File: src/rtl/fetch_stage.sv
// fetch_stage: owns the program counter, drives the instruction memory
// address, and registers {pc, instr} into a valid/ready output register
// that feeds decode. Handles decode stalls, execute redirects and a
// global fetch enable. It also counts completed fetch->decode handshakes.
module fetch_stage #(
    parameter logic [31:0] RESET_PC  = 32'h0000_0000,
    parameter logic [31:0] NOP_INSTR = 32'h0000_0013
) (
    input  logic        clk_i,
    input  logic        rstn_i,
    input  logic        fetch_en_i,
    output logic [31:0] imem_pc_o,
    input  logic [31:0] imem_instr_i,
    input  logic        redirect_valid_i,
    input  logic [31:0] redirect_pc_i,
    input  logic        decode_ready_i,
    output logic        fetch_valid_o,
    output logic [31:0] fetch_pc_o,
    output logic [31:0] fetch_instr_o,
    output logic        fetch_misaligned_o,
    output logic [31:0] fetch_count_o
);

    // ------------------------------------------------------------------
    // State
    // ------------------------------------------------------------------
    logic [31:0] pc_reg,        pc_next;
    logic        out_valid_reg, out_valid_next;
    logic [31:0] out_pc_reg,    out_pc_next;
    logic [31:0] out_instr_reg, out_instr_next;
    logic        out_mis_reg,   out_mis_next;
    logic [31:0] count_reg,     count_next;

    // ------------------------------------------------------------------
    // Handshake terms
    // ------------------------------------------------------------------
    logic        fire;       // decode takes the current entry this cycle
    logic        adv;        // output register may be overwritten
    logic        pc_mis;     // current PC is not word aligned
    logic [31:0] pc_plus4;   // sequential successor, wraps modulo 2^32

    assign pc_mis   = (pc_reg[1:0] != 2'b00);
    assign pc_plus4 = pc_reg + 32'd4;

    // A redirect squashes the presented entry in the same cycle, so the
    // visible valid is masked by the redirect and fire can never coincide
    // with a redirect.
    assign fetch_valid_o = out_valid_reg & ~redirect_valid_i;
    assign fire          = fetch_valid_o & decode_ready_i;
    assign adv           = ~out_valid_reg | decode_ready_i;

    // ------------------------------------------------------------------
    // Outputs driven straight from state
    // ------------------------------------------------------------------
    assign imem_pc_o          = pc_reg;
    assign fetch_pc_o         = out_pc_reg;
    assign fetch_instr_o      = out_instr_reg;
    assign fetch_misaligned_o = out_mis_reg;
    assign fetch_count_o      = count_reg;

    // Next-state selection: redirect > advance with fetch > advance idle > stall
    always_comb begin
        pc_next        = pc_reg;
        out_valid_next = out_valid_reg;
        out_pc_next    = out_pc_reg;
        out_instr_next = out_instr_reg;
        out_mis_next   = out_mis_reg;

        if (redirect_valid_i) begin
            // Target replaces the PC; whatever sat in the output register
            // (stalled or not) is discarded.
            pc_next        = redirect_pc_i;
            out_valid_next = 1'b0;
        end else if (adv && fetch_en_i) begin
            // Latch the word the memory returns for the current PC. A
            // misaligned PC carries a NOP plus the flag; trap handling is
            // left to later stages and fetching continues by +4.
            out_valid_next = 1'b1;
            out_pc_next    = pc_reg;
            out_mis_next   = pc_mis;
            out_instr_next = pc_mis ? NOP_INSTR : imem_instr_i;
            pc_next        = pc_plus4;
        end else if (adv) begin
            // Fetch disabled: drain the output register, freeze the PC.
            out_valid_next = 1'b0;
        end
        // Otherwise decode is stalling: everything holds so the presented
        // entry is neither lost nor duplicated.
    end

    // Handshake counter; wraps naturally at 2^32
    always_comb begin
        count_next = count_reg;
        if (fire) begin
            count_next = count_reg + 32'd1;
        end
    end

    // State registers with asynchronous active-low reset
    always_ff @(posedge clk_i or negedge rstn_i) begin
        if (!rstn_i) begin
            pc_reg        <= RESET_PC;
            out_valid_reg <= 1'b0;
            out_pc_reg    <= 32'd0;
            out_instr_reg <= 32'd0;
            out_mis_reg   <= 1'b0;
            count_reg     <= 32'd0;
        end else begin
            pc_reg        <= pc_next;
            out_valid_reg <= out_valid_next;
            out_pc_reg    <= out_pc_next;
            out_instr_reg <= out_instr_next;
            out_mis_reg   <= out_mis_next;
            count_reg     <= count_next;
        end
    end

endmodule

File: config.mk
export PLATFORM = ihp-sg13g2
export DESIGN_NAME = fetch_stage
export DESIGN_NICKNAME = d
export VERILOG_FILES = /design/src/rtl/fetch_stage.sv
export SDC_FILE = /design/constraint.sdc
export NUM_CORES = 1
export LEC_CHECK = 0
export CAP_MARGIN = 20
export CORE_UTILIZATION = 50
export DETAILED_ROUTE_END_ITERATION = 10
export DONT_BUFFER_PORTS = 1
export HOLD_SLACK_MARGIN = 0.15
export PLACE_DENSITY = 0.67
export SLEW_MARGIN = 10
export SYNTH_ARGS = -nofsm -noshare
export SYNTH_HDL_FRONTEND = slang
export SYNTH_SLANG_ARGS = --single-unit
File: constraint.sdc
create_clock -name clk_i -period 1.6 [get_ports clk_i]
set_input_delay 0.24 -clock clk_i [delete_from_list [all_inputs] [get_ports clk_i]]
set_output_delay 0.24 -clock clk_i [all_outputs]
set_load 0.1 [all_outputs]
==> out/results.txt <==
flip-flop and latch count after synthesis: 130
GR Layer Usage Metal4: 0.00128
Congestion Overflow GR: 0
Syn Nets: 561
status: finished with violations
TritonCTS clock tree: built
fmax: 649 MHz
sequential area share after synthesis: 0.622
worst setup path class: reg -> reg
Crit Path Max Fanout: 4
pin count of the biggest net entering global routing: 131
Via density: 6.27
total CTS buffers: 49
Filler cells: 800
htree depth: 5
Peak VDD IR: 12.7 mV
R2R Path End: imem_pc_o[7]
IO Pins: 199
via count: 4509
CP cell instances: nor2b_1 > nor3_1 > nand4_1 > xor2_1 > o21ai_1 > dlygate4sd3_1
worst r2r src: out_valid_reg
worst slack at placement: 0.0965 ns
Post-Syn Instances: 492
DRT iter0 DRCs: 269
Metal2 usage in global routing: 0.259
Synth area leader: dfrbpq_1
initial antenna violation count: 0
antenna cells: 0
crit start category: flop
busiest grt layer: Metal2
max-fanout violation count: 4
GRT Total Usage: 0.100
Fin. Hold Viols: 0
CORE AREA: 19900 um^2
Yosys warnings: 1
RD Place Congestion: 0.546
Avg Cell Area, Syn: 20.8 um^2
worst skew pair latency: 0.37 ns
vias in the first global route: 4776
# rows: 37
die width: 178 um
Yosys top cell area share: 0.622
fraction of layout cells with a size suffix above 1: 0.0960
headroom to the max-slew limit: 0.788
violated checks: max-fanout violations
worst min path class: in -> async
final worst slack: 0.0602 ns
synthesized area: 10200 um^2
Max Clock Skew: 0.0206 ns
Initial Utilization: 0.513
slowest stage delay, CP: 0.39 ns
Worst setup EP type: flop
CP required: 1.85 ns
Chip Height: 178 um
LEAKAGE: 507 nW
Final Max Tran Viols: 0
slowest cell on the critical path: dlygate4sd3_1
final worst path period share: 0.962
Tightest Pin Transition: 0.531 ns
Area Overhead vs Synth: 37.5%
R2R cell count: 6
RSZ-0062 raised after global routing: false
Metal3 global-route usage: 0.151
Setup violations, final: 0
Tapcells: 0
critical path arrival: 1.79 ns
Main synth FF type: dfrbpq_1
die area: 31700 um^2
drt pass-1 iters: 4
Routed Antenna Nets: 0
Reg clk slew, reported paths: 0.02 ns
Cell Pwr Density: 795 nW/um^2
library cells used by synthesis: 29
largest cells by area after synthesis: dfrbpq_1, mux2_1, xnor2_1, xor2_1, nand2_1
post-layout min period: 1.54 ns
wirelength, routed: 24100 um
CP Buf/Inv Count: 1
Root Buffer: buf_8
global-route wire length before repair: 35700 um
CTS Buffer Depth: 3
PortBufs: 0
final setup TNS: 0 ns
Tot Pwr: 0.0112 W
Final Util: 0.706
family with the most delay on the worst path: simple AND/OR/NAND/NOR gates
DP HPWL: 15300 um
R2R setup slack: 0.06 ns
Hold Slack: 0.120 ns
Sink Count: 130
Layout Nets: 786
DR WL/cell: 33.5 um
drt drc: 0
Max Cap Viol: 0
==> power breakdown <==
part	switching, W	internal [W]	total [W]
Sequential	0.00103	0.00486	0.00589
Clock	0.00120	0.00298	0.00417
Combinational	0.000731	0.000393	0.00112
==> routing by layer <==
layer | up-vias | wire, um
Metal3 | 94 | 10500
Metal2 | 2169 | 13100
Metal1 | 2246 | -
Metal5 | - | 0
Metal4 | 0 | 426
==> kinds of logic after synthesis <==
logic type             Yosys count  synth area share
XOR/XNOR                        62            0.0880
buffers and inverters           64            0.0424
flip-flops                     130             0.622
AND/OR/NAND/NOR                138             0.124
multiplexers                    35            0.0621
AO/OA/AOI/OAI                   63            0.0614
==> cell type report <==
cell class / instances / area [um^2] / area share
Sequential cell: 130 / 6380 / 0.453
Multi-Input combinational cell: 298 / 3440 / 0.245
Clock buffer: 51 / 1520 / 0.108
Inverter: 38 / 207 / 0.0147
Timing Repair Buffer: 200 / 2510 / 0.178
Clock inverter: 2 / 10.9 / 0.000774
==> worst max path at each step <==
stage,from,end,slack [ns],cells after the start
after floorplan,imem_pc_o[4],imem_pc_o[15],0.003,8
after global placement,decode_ready_i,fetch_instr_o[30],0.12,8
after detailed placement,decode_ready_i,fetch_instr_o[16],0.1,8
after CTS,imem_pc_o[5],imem_pc_o[7],0.02,5
after global routing,out_valid_reg,imem_pc_o[7],0.006,6
final,out_valid_reg,imem_pc_o[7],0.06,6
==> Yosys cell counts, types with 2 or more instances <==
master    count
mux2_1       35
a22oi_1      32
buf_2         3
inv_1        38
and3_1        5
and4_1        2
nand2b_1      2
nand2_1      52
dfrbpq_1    130
o21ai_1      29
a21oi_1       2
nand3_1      18
nor3_1        4
xor2_1       27
nor2_1        6
xnor2_1      35
and2_1       12
buf_8         2
nor4_1        6
nand4_1      22
nor2b_1       2
buf_1        21
==> what timing repair did <==
item | CTS | global route
endpoints found under the hold margin | 165 | 78
setup buffers | 0 | 0
endpoints found under the setup margin | 0 | 5
resized for setup | 0 | 5
hold buffers | 104 | 5
==> worst register-to-register path, stage by stage, from the launching register on <==
cell and delay [ns]:
dfrbpq_1 0.20, nor2b_1 0.15, nor3_1 0.27, nand4_1 0.20, xor2_1 0.14, o21ai_1 0.11
dlygate4sd3_1 0.39
==> per-stage QoR <==
| step | instances | area (um^2) |
|---|---|---|
| floorplan | 492 | 10200 |
| global placement | 553 | 10700 |
| detailed placement | 553 | 10700 |
| CTS | 710 | 13900 |
| global route | 719 | 14100 |
| finish | 719 | 14100 |
==> cells in the final DEF (no fill, tap or decap), drive strengths merged, types with 3 or more instances in the layout <==
cell type,n
o21ai,29
and3,5
nand4,22
xor2,27
nor4,7
inv,40
and4,3
mux2,35
xnor2,35
dlygate4sd3,107
buf,144
nor3,5
a22oi,32
and2,12
nor2b,3
nor2,6
nand2,52
nand3,18
dfrbpq,130
(Power assumes the default switching activity.)
